File: config.mk
export PLATFORM = asap7
export DESIGN_NAME = comp4_sort_ctrl_flat
export DESIGN_NICKNAME = d
export VERILOG_FILES = /design/src/rtl/comp4_sort_ctrl_if.sv /design/src/rtl/comp4_sort_ctrl.sv /design/src/flat_wrapper.sv
export SDC_FILE = /design/constraint.sdc
export NUM_CORES = 1
export LEC_CHECK = 0
export BUFFER_PORTS_ARGS = -buffer_cell BUFx2_ASAP7_75t_R
export CELL_PAD_IN_SITES_DETAIL_PLACEMENT = 2
export CELL_PAD_IN_SITES_GLOBAL_PLACEMENT = 2
export CORE_MARGIN = 2
export CORE_UTILIZATION = 36
export CORNER = TC
export CTS_CLUSTER_SIZE = 25
export DETAILED_ROUTE_END_ITERATION = 8
export GPL_TIMING_DRIVEN = 0
export HOLD_SLACK_MARGIN = 10.0
export PLACE_DENSITY_LB_ADDON = 0.1
export SYNTH_ARGS = -nofsm -noshare
export SYNTH_HDL_FRONTEND = slang
export SYNTH_HIERARCHICAL = 1
export SYNTH_MINIMUM_KEEP_SIZE = 0
export SYNTH_SLANG_ARGS = --single-unit
File: constraint.sdc
# times in ps, capacitances in fF
create_clock -name clk -period 480 [get_ports clk]
set_clock_uncertainty 10 [all_clocks]
set_input_delay 144 -clock clk [delete_from_list [all_inputs] [get_ports clk]]
set_output_delay 144 -clock clk [all_outputs]
set_load 1 [all_outputs]
File: src/rtl/comp4_sort_ctrl_if.sv
// Valid/ready load and drain ports of the shared-comparator sorter.
interface comp4_sort_ctrl_if;
  logic       in_valid;
  logic       in_ready;
  logic [3:0] in_data;
  logic       out_valid;
  logic       out_ready;
  logic [3:0] out_data;
  logic       out_last;

  modport master (
    output in_valid, in_data, out_ready,
    input  in_ready, out_valid, out_data, out_last
  );

  modport slave (
    input  in_valid, in_data, out_ready,
    output in_ready, out_valid, out_data, out_last
  );
endinterface

File: src/rtl/comp4_sort_ctrl.sv
// Batch bubble sorter: loads DEPTH 4-bit words, sorts them one compare per clock
// through a single shared comp4bit, then streams them out in order.

module comp4bit (
  input  logic [3:0] x,
  input  logic [3:0] y,
  output logic       gt,
  output logic       eq,
  output logic       lt
);
  logic [3:0] bit_eq;

  assign bit_eq = ~(x ^ y);

  // MSB-first cascade: a bit decides only when every higher bit is equal.
  assign gt = (x[3] & ~y[3])
            | (bit_eq[3] & x[2] & ~y[2])
            | (bit_eq[3] & bit_eq[2] & x[1] & ~y[1])
            | (bit_eq[3] & bit_eq[2] & bit_eq[1] & x[0] & ~y[0]);

  assign lt = (~x[3] & y[3])
            | (bit_eq[3] & ~x[2] & y[2])
            | (bit_eq[3] & bit_eq[2] & ~x[1] & y[1])
            | (bit_eq[3] & bit_eq[2] & bit_eq[1] & ~x[0] & y[0]);

  assign eq = &bit_eq;
endmodule

module comp4_sort_ctrl #(
  parameter int DEPTH  = 4,
  parameter bit ASCEND = 1'b1
) (
  input  logic              clk,
  input  logic              rst,
  comp4_sort_ctrl_if.slave  io,
  output logic              busy,
  output logic [5:0]        swap_cnt
);
  localparam int IW = (DEPTH > 1) ? $clog2(DEPTH) : 1;
  localparam logic [IW-1:0] LAST     = IW'(DEPTH - 1);
  localparam logic [IW-1:0] IDX_LAST = IW'(DEPTH - 2);

  typedef enum logic [1:0] {LOAD, SORT, DRAIN} state_t;

  state_t        state, state_nxt;
  logic [3:0]    mem [DEPTH];
  logic [IW-1:0] wr_idx, rd_idx, idx, pass, idx_p1;
  logic          pass_swapped;

  logic cmp_gt, cmp_eq, cmp_lt, swap_cond;
  logic in_xfer, out_xfer, do_swap, end_pass, sort_done, load_done, drain_done;

  assign idx_p1 = idx + 1'b1;

  comp4bit u_cmp (
    .x  (mem[idx]),
    .y  (mem[idx_p1]),
    .gt (cmp_gt),
    .eq (cmp_eq),
    .lt (cmp_lt)
  );

  // Equal neighbours never swap, which keeps the sort stable.
  assign swap_cond = !cmp_eq && (ASCEND ? cmp_gt : cmp_lt);

  always_ff @(posedge clk or posedge rst) begin
    if (rst) state <= LOAD;
    else     state <= state_nxt;
  end

  always_comb begin
    // NOTE: every output of this block gets a default first, so no path can
    // leave a signal unassigned and infer a latch.
    state_nxt    = state;
    in_xfer      = 1'b0;
    out_xfer     = 1'b0;
    do_swap      = 1'b0;
    end_pass     = 1'b0;
    sort_done    = 1'b0;
    load_done    = 1'b0;
    drain_done   = 1'b0;
    io.in_ready  = 1'b0;
    io.out_valid = 1'b0;
    io.out_data  = '0;
    io.out_last  = 1'b0;
    busy         = 1'b0;

    case (state)
      LOAD: begin
        io.in_ready = 1'b1;
        in_xfer     = io.in_valid;
        load_done   = in_xfer && (wr_idx == LAST);
        if (load_done) state_nxt = SORT;
      end
      SORT: begin
        busy      = 1'b1;
        do_swap   = swap_cond;
        end_pass  = (idx == IDX_LAST);
        // Stop after a clean pass, or once DEPTH-1 passes guarantee order.
        sort_done = end_pass && (!(pass_swapped || do_swap) || (pass == IDX_LAST));
        if (sort_done) state_nxt = DRAIN;
      end
      DRAIN: begin
        io.out_valid = 1'b1;
        io.out_data  = mem[rd_idx];
        io.out_last  = (rd_idx == LAST);
        out_xfer     = io.out_ready;
        drain_done   = out_xfer && (rd_idx == LAST);
        if (drain_done) state_nxt = LOAD;
      end
      default: state_nxt = LOAD;
    endcase
  end

  always_ff @(posedge clk or posedge rst) begin
    if (rst) begin
      // NOTE: the word store is reset like any other register because a
      // reset must leave no stale batch contents behind.
      for (int i = 0; i < DEPTH; i++) mem[i] <= '0;
      wr_idx       <= '0;
      rd_idx       <= '0;
      idx          <= '0;
      pass         <= '0;
      pass_swapped <= 1'b0;
      swap_cnt     <= '0;
    end else begin
      case (state)
        LOAD: begin
          if (in_xfer) begin
            mem[wr_idx] <= io.in_data;
            if (wr_idx == '0) swap_cnt <= '0;
            if (load_done) begin
              wr_idx       <= '0;
              idx          <= '0;
              pass         <= '0;
              pass_swapped <= 1'b0;
            end else begin
              wr_idx <= wr_idx + 1'b1;
            end
          end
        end
        SORT: begin
          if (do_swap) begin
            // NOTE: non-blocking assignments read both old values before
            // either is written, so the pair exchanges without a temporary.
            mem[idx]     <= mem[idx_p1];
            mem[idx_p1]  <= mem[idx];
            pass_swapped <= 1'b1;
            if (swap_cnt != 6'h3f) swap_cnt <= swap_cnt + 6'd1;
          end
          if (!end_pass) begin
            idx <= idx_p1;
          end else if (!sort_done) begin
            pass         <= pass + 1'b1;
            idx          <= '0;
            pass_swapped <= 1'b0;
          end
        end
        DRAIN: begin
          if (out_xfer) begin
            if (drain_done) rd_idx <= '0;
            else            rd_idx <= rd_idx + 1'b1;
          end
        end
        default: ;
      endcase
    end
  end
endmodule

File: src/flat_wrapper.sv
// flat-port wrapper written by rule: the top's interface ports become plain ports
module comp4_sort_ctrl_flat 
#(
  parameter int DEPTH  = 4,
  parameter bit ASCEND = 1'b1
)
  (clk, rst, busy, swap_cnt, io_in_valid, io_in_data, io_out_ready, io_in_ready, io_out_valid, io_out_data, io_out_last);
  comp4_sort_ctrl_if io_i ();
  input  logic clk;
  input  logic rst;
  output logic busy;
  output logic [5:0] swap_cnt;
  input wire logic [$bits(io_i.in_valid)-1:0] io_in_valid;
  input wire logic [$bits(io_i.in_data)-1:0] io_in_data;
  input wire logic [$bits(io_i.out_ready)-1:0] io_out_ready;
  output wire logic [$bits(io_i.in_ready)-1:0] io_in_ready;
  output wire logic [$bits(io_i.out_valid)-1:0] io_out_valid;
  output wire logic [$bits(io_i.out_data)-1:0] io_out_data;
  output wire logic [$bits(io_i.out_last)-1:0] io_out_last;
  assign io_i.in_valid = io_in_valid;
  assign io_i.in_data = io_in_data;
  assign io_i.out_ready = io_out_ready;
  assign io_in_ready = io_i.in_ready;
  assign io_out_valid = io_i.out_valid;
  assign io_out_data = io_i.out_data;
  assign io_out_last = io_i.out_last;
  comp4_sort_ctrl #(.DEPTH(DEPTH), .ASCEND(ASCEND)) u_core (.clk(clk), .rst(rst), .io(io_i), .busy(busy), .swap_cnt(swap_cnt));
endmodule
==> results of run 1 <==
-- stage by stage --
step,cells,hold slack [ps],setup WS [ps],cell area (um2)
finish,460,45.2,19.8,46.6
global route,460,47.7,0.102,46.6
CTS,458,45.6,5.44,46.1
detailed placement,450,47.2,-26.3,45.2
global placement,450,46.5,-25.4,45.2
floorplan,353,44.8,15.9,41.5
-- path summary, 6_finish.rpt --
| path | startpoint | end | slack [ps] | cells past startpoint |
|---|---|---|---|---|
| worst min register to register | u_core/pass[1] | u_core/pass[1] | 45 | 1 |
| max in group asynchronous | rst | u_core/idx[0] | 283 | 3 |
| worst max register to register | u_core/idx[0] | u_core/mem[4] | 20 | 13 |
| worst max-delay path | u_core/idx[0] | u_core/mem[4] | 20 | 13 |
| min in group asynchronous | rst | u_core/rd_idx[1] | 98 | 2 |
| worst min-delay path | u_core/pass[1] | u_core/pass[1] | 45 | 1 |
-- cell type report --
class,count,area [um2],area share (%)
Tie cell,33,1.44,3.10
Tap cell,76,2.22,4.75
Sequential cell,33,12.5,26.8
Buffer,18,1.82,3.91
Timing Repair Buffer,25,2.06,4.41
Inverter,40,1.90,4.07
Clock buffer,7,0.612,1.31
Multi-Input combinational cell,228,24.1,51.6
-- layout by cell type (no fill, tap or decap), types with 5 or more instances in the layout --
master                   instances
BUFx2_ASAP7_75t_R               36
TIEHIx1_ASAP7_75t_R             33
NOR2x1_ASAP7_75t_R              15
OR3x1_ASAP7_75t_R               11
BUFx6f_ASAP7_75t_R               7
INVx2_ASAP7_75t_R                5
OAI21x1_ASAP7_75t_R              9
AO32x1_ASAP7_75t_R              11
AOI21x1_ASAP7_75t_R             10
NAND2x1_ASAP7_75t_R             40
AND2x2_ASAP7_75t_R               7
AND3x1_ASAP7_75t_R              14
OA21x2_ASAP7_75t_R              19
AO21x2_ASAP7_75t_R               6
DFFASRHQNx1_ASAP7_75t_R         33
OA211x2_ASAP7_75t_R             21
XNOR2x2_ASAP7_75t_R              6
AO21x1_ASAP7_75t_R              30
INVx1_ASAP7_75t_R               33
-- timing repair --
item | CTS | global route
setup buffers | 1 | 1
hold endpoints to repair | 0 | 0
pin swaps | 1 | 1
gates resized for setup | 6 | 5
setup endpoints to repair | 17 | 16
-- worst register-to-register path, stage by stage (launching register included) --
cell and delay, ps:
DFFASRHQNx1_ASAP7_75t_R 78, BUFx6f_ASAP7_75t_R 27, BUFx2_ASAP7_75t_R 29, OA211x2_ASAP7_75t_R 45
AO21x1_ASAP7_75t_R 32, XNOR2x1_ASAP7_75t_R 18, AND2x4_ASAP7_75t_R 22, AO32x2_ASAP7_75t_R 36
INVx2_ASAP7_75t_R 14, OA31x2_ASAP7_75t_R 34, OR4x1_ASAP7_75t_R 43, BUFx6f_ASAP7_75t_R 24
NAND2x1_ASAP7_75t_R 12, OA21x2_ASAP7_75t_R 24
-- metal layers --
metal | share of wire, % | routed length [um] | vias up | GRT usage, %
M2 | 42 | 447 | 1825 | 13.9
M3 | 51 | 544 | 115 | 12.9
M7 | 0 | 0 | - | 0
M1 | - | - | 1206 | -
M5 | 2.1 | 22 | 0 | 1.45
M6 | 0 | 0 | 0 | 0
M4 | 5.5 | 59 | 24 | 1.67
-- flip-flops by register name (all words and copies together) (netlist names) --
register	count
u_core/wr_idx	2
u_core/rd_idx	2
u_core/pass_swapped	1
u_core/swap_cnt	6
u_core/state	2
u_core/mem	16
u_core/pass	2
u_core/idx	2
==> run summary, run 1 <==
DRC violations left -> 0
cts bufs inserted -> 5
vias in the first global route -> 3058
Crit Path Max Fanout -> 10
synthesis warning total -> 34
horizontal die dimension -> 14.6 um
worst endpoint data arrival time -> 488 ps
crit share post-route -> 95.9%
placed wire-length estimate -> 844 um
Max Buffers Root-to-Sink -> 2
overall overflow remaining after global route -> 0
Total Die Area -> 212 um2
Setup CP Type -> reg -> reg
CP cell instances -> BUFx6f > BUFx2 > OA211x2 > AO21x1 > XNOR2x1 > AND2x4 > AO32x2 > INVx2 > OA31x2 > OR4x1 > BUFx6f > NAND2x1 > OA21x2
unrepaired setup endpoints after global routing -> false
final routed wire length divided by cell count -> 2.33 um
critical path launch point type -> register
fraction of final layout cells sized beyond drive strength 1 -> 33.1%
root buf cell -> BUFx2_ASAP7_75t_R
maximum number of pins on one net before global-route repair -> 34
GRT Total Usage -> 6.21%
global-route wire length before repair -> 1650 um
I/O Buffers -> 21
Min-Delay Path Class -> reg -> reg
TritonCTS clock tree -> built
share of the core filled with cells in the final layout -> 43.4%
Mapped Avg Cell Area -> 0.125 um2
Clock Pin Slew Worst Setup and Hold Paths -> 30 ps
ports placed on the boundary -> 22
CTS Hold Buffers Added -> 0
delay of the slowest cell on the worst path -> 78 ps
Crit. End Element -> register
detail-routed via count per cell -> 6.89
number of pins exceeding their max-slew limit in the final report -> 0
CORE AREA -> 107 um2
count of nets left with antenna violations after detail routing -> 0
Die Height -> 14.6 um
final number of setup-violating endpoints -> 0
iteration-0 DRC count of the detailed router -> 110
global placer's final weighted congestion -> 0.593
TritonCTS Sinks -> 33
slowest stage cell, crit path -> DFFASRHQNx1_ASAP7_75t_R
relative max-transition margin -> 68.8%
Nets -> 392
combined buffer and inverter count along the critical path -> 4
min cycle time layout -> 460 ps
number of maximum-capacitance violations -> 0
drt first pass iters -> 3
Achievable Freq -> 2170 MHz
number of fillers in the final layout -> 728
Top cell by count, worst path -> BUFx6f_ASAP7_75t_R
synth-to-layout area growth -> 16.3%
clock network latency to the later pin of the worst-skew pair -> 51 ps
H-tree depth -> 2
row cnt -> 38
combined area of all synthesized cells -> 40.1 um2
Syn Inst Count -> 321
transition time at the pin with the least slew margin -> 99.8 ps
overall via count from detail_route -> 3170
starting utilization of the core area -> 37.3%
setup TNS -> 0 ps
required time of the worst setup path -> 508 ps
CP top delay family -> compound AO/OA/AOI/OAI gates
antenna cell count -> 0
Final Hold Fails -> 0
run status -> completed
aggregate routed wire length -> 1070 um
Power of run 1 is left out: the tool's default activity adds up to more than one toggle a clock period on the data nets, which glitch-free logic cannot reach.
==> inputs of run 2 (changes only) <==
ABC_AREA = 1   (was default)
HOLD_SLACK_MARGIN = 3.0   (was 10.0)
==> run summary, run 2 <==
relative max-transition margin -> 72.7%
Critical Path Start -> u_core/idx[0]
total length of routed M4 wires -> 47 um
maximum number of pins on one net before global-route repair -> 34
count of nets left with antenna violations after detail routing -> 0
global placer's final weighted congestion -> 0.588
final number of setup-violating endpoints -> 0
synthesis warning total -> 34
Crit Path Max Fanout -> 9
starting utilization of the core area -> 37.6%
number of cells on the worst reg-to-reg path -> 18
transition time at the pin with the least slew margin -> 87.4 ps
Achievable Freq -> 2150 MHz
Max Buffers Root-to-Sink -> 2
Min-Delay Path Class -> reg -> reg
global-route wire length before repair -> 1650 um
I/O Buffers -> 21
post-placement cell count -> 478
synth-to-layout area growth -> 18.8%
commonest cells after routing, fill and taps aside -> NAND2x1_ASAP7_75t_R, INVx1_ASAP7_75t_R, NOR2x1_ASAP7_75t_R, OAI21x1_ASAP7_75t_R
horizontal die dimension -> 14.9 um
drt first pass iters -> 2
largest registers -> u_core/mem x16, u_core/swap_cnt x6
M2 wire length -> 486 um
overall overflow remaining after global route -> 0
row cnt -> 39
source of the worst register-to-register timing path -> u_core/idx[0]
Min-Delay Startpoint -> u_core/wr_idx[1]
TritonCTS clock tree -> built
r2r setup slk -> 15 ps
register with the most flip-flops -> u_core/mem
most common library cell in the layout ignoring fill and taps -> NAND2x1_ASAP7_75t_R
min cycle time layout -> 465 ps
Setup CP Type -> reg -> reg
fraction of final layout cells sized beyond drive strength 1 -> 27.4%
run status -> completed
Die Height -> 14.9 um
Crit. End Element -> register
CTS Hold Buffers Added -> 0
aggregate routed wire length -> 1070 um
TritonCTS Sinks -> 33
cts bufs inserted -> 5
vias in the first global route -> 3079
number of maximum-capacitance violations -> 0
Mapped Avg Cell Area -> 0.124 um2
root buf cell -> BUFx4_ASAP7_75t_R
Nets -> 427
required time of the worst setup path -> 509 ps
antenna cell count -> 0
final hold slack -> 62.0 ps
iteration-0 DRC count of the detailed router -> 72
Clock Pin Slew Worst Setup and Hold Paths -> 23 ps
clock network latency to the later pin of the worst-skew pair -> 56 ps
worst endpoint data arrival time -> 494 ps
Final Hold Fails -> 0
unrepaired setup endpoints after global routing -> false
ports placed on the boundary -> 22
placed wire-length estimate -> 842 um
Post-Layout Cell Count -> 497
number of pins exceeding their max-slew limit in the final report -> 0
critical path launch point type -> register
final routed wire length divided by cell count -> 2.15 um
crit share post-route -> 97.0%
number of flip-flops under the largest register name -> 16
Total Die Area -> 223 um2
GRT Total Usage -> 5.73%
Syn Inst Count -> 347
Worst R2R End -> u_core/mem[12]
capturing element of the worst setup path -> u_core/mem[12]
routed wire length on M3 -> 518 um
CORE AREA -> 114 um2
DRC violations left -> 0
share of the core filled with cells in the final layout -> 44.7%
H-tree depth -> 2
overall via count from detail_route -> 3209
detail-routed via count per cell -> 6.46
combined area of all synthesized cells -> 43.0 um2
[run 2: per-stage QoR]
stage,worst slack [ps],TNS [ps],cell area [um2]
2_1_floorplan,5.22,0,44.4
3_3_place_gp,-46.4,-735,48.2
3_5_place_dp,-47.2,-800,48.2
4_1_cts,0.832,0,49.6
5_1_grt,2.79,0,51.1
6_report,14.5,0,51.1
[run 2: final cells by class]
class / instances / area, um2
buffer: 11 / 1.47
clock buffer: 6 / 0.685
inverter: 47 / 2.14
fill: 796 / 63.2
sequential: 33 / 12.5
multi-input combinational: 255 / 27.5
tie: 33 / 1.44
timing repair buffer: 33 / 2.93
tap: 78 / 2.27
clock inverter: 1 / 0.0875
[run 2: worst min-delay path by stage]
stage	to	slack, ps	cells past startpoint
global placement	u_core/wr_idx[1]	62	1
CTS	u_core/wr_idx[1]	62	1
global route	u_core/wr_idx[1]	65	1
floorplan	u_core/wr_idx[1]	57	1
finish	u_core/wr_idx[1]	62	1
detailed placement	u_core/wr_idx[1]	62	1
[run 2: layer usage]
layer	up-vias	share of wire [%]	GRT usage [%]
M2	1847	45	14.2
M4	16	4.4	1.46
M5	0	1.4	1.17
M7	-	0	0
M3	91	48	11.0
M1	1255	-	-
M6	0	0	0
[run 2: repair_timing]
action | 4_1_cts | 5_1_grt
setup endpoints to repair | 24 | 21
pin swaps | 2 | 7
setup buffers | 2 | 8
resized for setup | 11 | 9
[run 2: critical path, stage by stage (launching register included)]
cell	delay, ps
DFFASRHQNx1_ASAP7_75t_R	61
BUFx12_ASAP7_75t_R	28
INVx4_ASAP7_75t_R	14
BUFx12f_ASAP7_75t_R	24
NAND2x1_ASAP7_75t_R	20
OA21x2_ASAP7_75t_R	27
NOR2x1_ASAP7_75t_R	9
AO21x2_ASAP7_75t_R	32
XOR2x1_ASAP7_75t_R	19
NOR2x2_ASAP7_75t_R	19
NAND3x1_ASAP7_75t_R	17
NAND2x1_ASAP7_75t_R	10
INVx1_ASAP7_75t_R	15
NOR2x1_ASAP7_75t_R	19
AO21x2_ASAP7_75t_R	32
BUFx6f_ASAP7_75t_R	23
NAND2x2_ASAP7_75t_R	24
NOR2x1_ASAP7_75t_R	25
NOR2x2_ASAP7_75t_R	12
Power of run 2 is left out for the same reason.
==> inputs of run 3 (changes only) <==
PLACE_DENSITY = 0.76   (was default)
PLACE_DENSITY_LB_ADDON = default   (was 0.1)
==> run summary, run 3 (synthesized netlist as in run 2, its figures left out) <==
required time of the worst setup path -> 507 ps
Max Buffers Root-to-Sink -> 2
most common library cell in the layout ignoring fill and taps -> NAND2x1_ASAP7_75t_R
crit share post-route -> 96.1%
final number of setup-violating endpoints -> 0
count of nets left with antenna violations after detail routing -> 0
Crit Path Max Fanout -> 10
fraction of final layout cells sized beyond drive strength 1 -> 26.0%
Die Height -> 14.9 um
Final Hold Fails -> 0
Min-Delay Path Class -> reg -> reg
worst endpoint data arrival time -> 489 ps
maximum number of pins on one net before global-route repair -> 34
critical path launch point type -> register
transition time at the pin with the least slew margin -> 95.0 ps
capturing element of the worst setup path -> u_core/mem[10]
root buf cell -> BUFx4_ASAP7_75t_R
Setup CP Type -> reg -> reg
number of fillers in the final layout -> 771
GRT Total Usage -> 5.67%
relative max-transition margin -> 70.3%
horizontal die dimension -> 14.9 um
Worst R2R End -> u_core/mem[10]
drt first pass iters -> 2
number of maximum-capacitance violations -> 0
Crit. End Element -> register
global placer's final weighted congestion -> 0.596
antenna cell count -> 0
DRC violations left -> 0
TritonCTS clock tree -> built
I/O Buffers -> 21
final routed wire length divided by cell count -> 2.11 um
commonest cells after routing, fill and taps aside -> NAND2x1_ASAP7_75t_R, INVx1_ASAP7_75t_R, NOR2x1_ASAP7_75t_R, OAI21x1_ASAP7_75t_R
largest registers -> u_core/mem x16, u_core/swap_cnt x6
r2r setup slk -> 19 ps
row cnt -> 39
register with the most flip-flops -> u_core/mem
TritonCTS Sinks -> 33
Nets -> 423
number of pins exceeding their max-slew limit in the final report -> 0
H-tree depth -> 2
ports placed on the boundary -> 22
number of cells on the worst reg-to-reg path -> 18
CORE AREA -> 114 um2
aggregate routed wire length -> 1040 um
CTS Hold Buffers Added -> 0
Clock Pin Slew Worst Setup and Hold Paths -> 23 ps
run status -> completed
Achievable Freq -> 2170 MHz
source of the worst register-to-register timing path -> u_core/idx[0]
synth-to-layout area growth -> 17.4%
clock network latency to the later pin of the worst-skew pair -> 56 ps
vias in the first global route -> 3145
Critical Path Start -> u_core/idx[0]
placed wire-length estimate -> 846 um
cts bufs inserted -> 5
Total Die Area -> 223 um2
iteration-0 DRC count of the detailed router -> 28
share of the core filled with cells in the final layout -> 44.2%
min cycle time layout -> 461 ps
detail-routed via count per cell -> 6.41
overall via count from detail_route -> 3158
overall overflow remaining after global route -> 0
starting utilization of the core area -> 37.6%
unrepaired setup endpoints after global routing -> false
number of flip-flops under the largest register name -> 16
global-route wire length before repair -> 1640 um
## run 3: cell types whose count changed in the layout (fill, tap and decap cells not counted)
cell                change
AO21x1_ASAP7_75t_R      +1
BUFx8_ASAP7_75t_R       -1
AO21x2_ASAP7_75t_R      -1
INVx3_ASAP7_75t_R       +1
BUFx3_ASAP7_75t_R       -3
NOR2x2_ASAP7_75t_R      -2
INVx5_ASAP7_75t_R       +1
NOR2x1_ASAP7_75t_R      +2
INVx4_ASAP7_75t_R       -2
## run 3: worst max-delay path, cell delays in order (launching register included)
cell	delay, ps
DFFASRHQNx1_ASAP7_75t_R	61
BUFx12_ASAP7_75t_R	28
INVx5_ASAP7_75t_R	13
BUFx12f_ASAP7_75t_R	23
BUFx4f_ASAP7_75t_R	27
OAI21x1_ASAP7_75t_R	16
OA22x2_ASAP7_75t_R	34
XOR2x1_ASAP7_75t_R	28
NOR2x2_ASAP7_75t_R	20
NAND3x1_ASAP7_75t_R	17
NAND2x1_ASAP7_75t_R	13
INVx2_ASAP7_75t_R	11
NOR2x1_ASAP7_75t_R	16
AO21x2_ASAP7_75t_R	31
BUFx3_ASAP7_75t_R	23
OAI21x1_ASAP7_75t_R	10
BUFx6f_ASAP7_75t_R	26
NAND2x1_ASAP7_75t_R	13
OAI21x1_ASAP7_75t_R	9
## run 3: worst min path at each step
| stage | from | endpoint | slack [ps] | depth (start not counted) |
|---|---|---|---|---|
| after detailed placement | u_core/wr_idx[1] | u_core/wr_idx[1] | 63 | 1 |
| after CTS | u_core/wr_idx[1] | u_core/wr_idx[1] | 62 | 1 |
| final | u_core/wr_idx[1] | u_core/wr_idx[1] | 61 | 1 |
| after global routing | u_core/wr_idx[1] | u_core/wr_idx[1] | 64 | 1 |
| after floorplan | u_core/wr_idx[1] | u_core/wr_idx[1] | 57 | 1 |
| after global placement | u_core/wr_idx[1] | u_core/wr_idx[1] | 62 | 1 |
## run 3: what timing repair did
action                                  CTS  global route
resized for setup                        11             7
endpoints found under the setup margin   22            17
setup buffers                             4             2
pin swaps                                 3             1
## run 3: per-stage QoR
stage / cells / cell area, um2 / worst slack, ps / setup TNS [ps] / hold WS (ps)
6_report: 493 / 50.5 / 18.6 / 0 / 61.4
4_1_cts: 489 / 49.7 / 2.41 / 0 / 62.1
3_3_place_gp: 478 / 48.2 / -43.2 / -675 / 61.6
5_1_grt: 493 / 50.5 / 0.991 / 0 / 63.9
3_5_place_dp: 478 / 48.2 / -41.4 / -661 / 62.5
2_1_floorplan: 379 / 44.4 / 5.22 / 0 / 57.1
## run 3: final cells by class
class / count / area [um2] / area share (%)
Multi-Input combinational cell: 255 / 27.4 / 54.2
Sequential cell: 33 / 12.5 / 24.8
Timing Repair Buffer: 29 / 2.46 / 4.88
Tap cell: 78 / 2.27 / 4.50
Inverter: 47 / 2.16 / 4.27
Buffer: 11 / 1.47 / 2.92
Tie cell: 33 / 1.44 / 2.86
Clock buffer: 6 / 0.714 / 1.41
Clock inverter: 1 / 0.0729 / 0.144
## run 3: per-layer routing
layer  part of all wire [%]  wire [um]  track usage [%]
M3                       50        519             11.7
M2                       43        451             13.0
M6                        0          0                0
M5                      1.7         18             1.28
M4                      4.7         49             1.36
M7                        0          0                0
Power of run 3 is left out for the same reason.
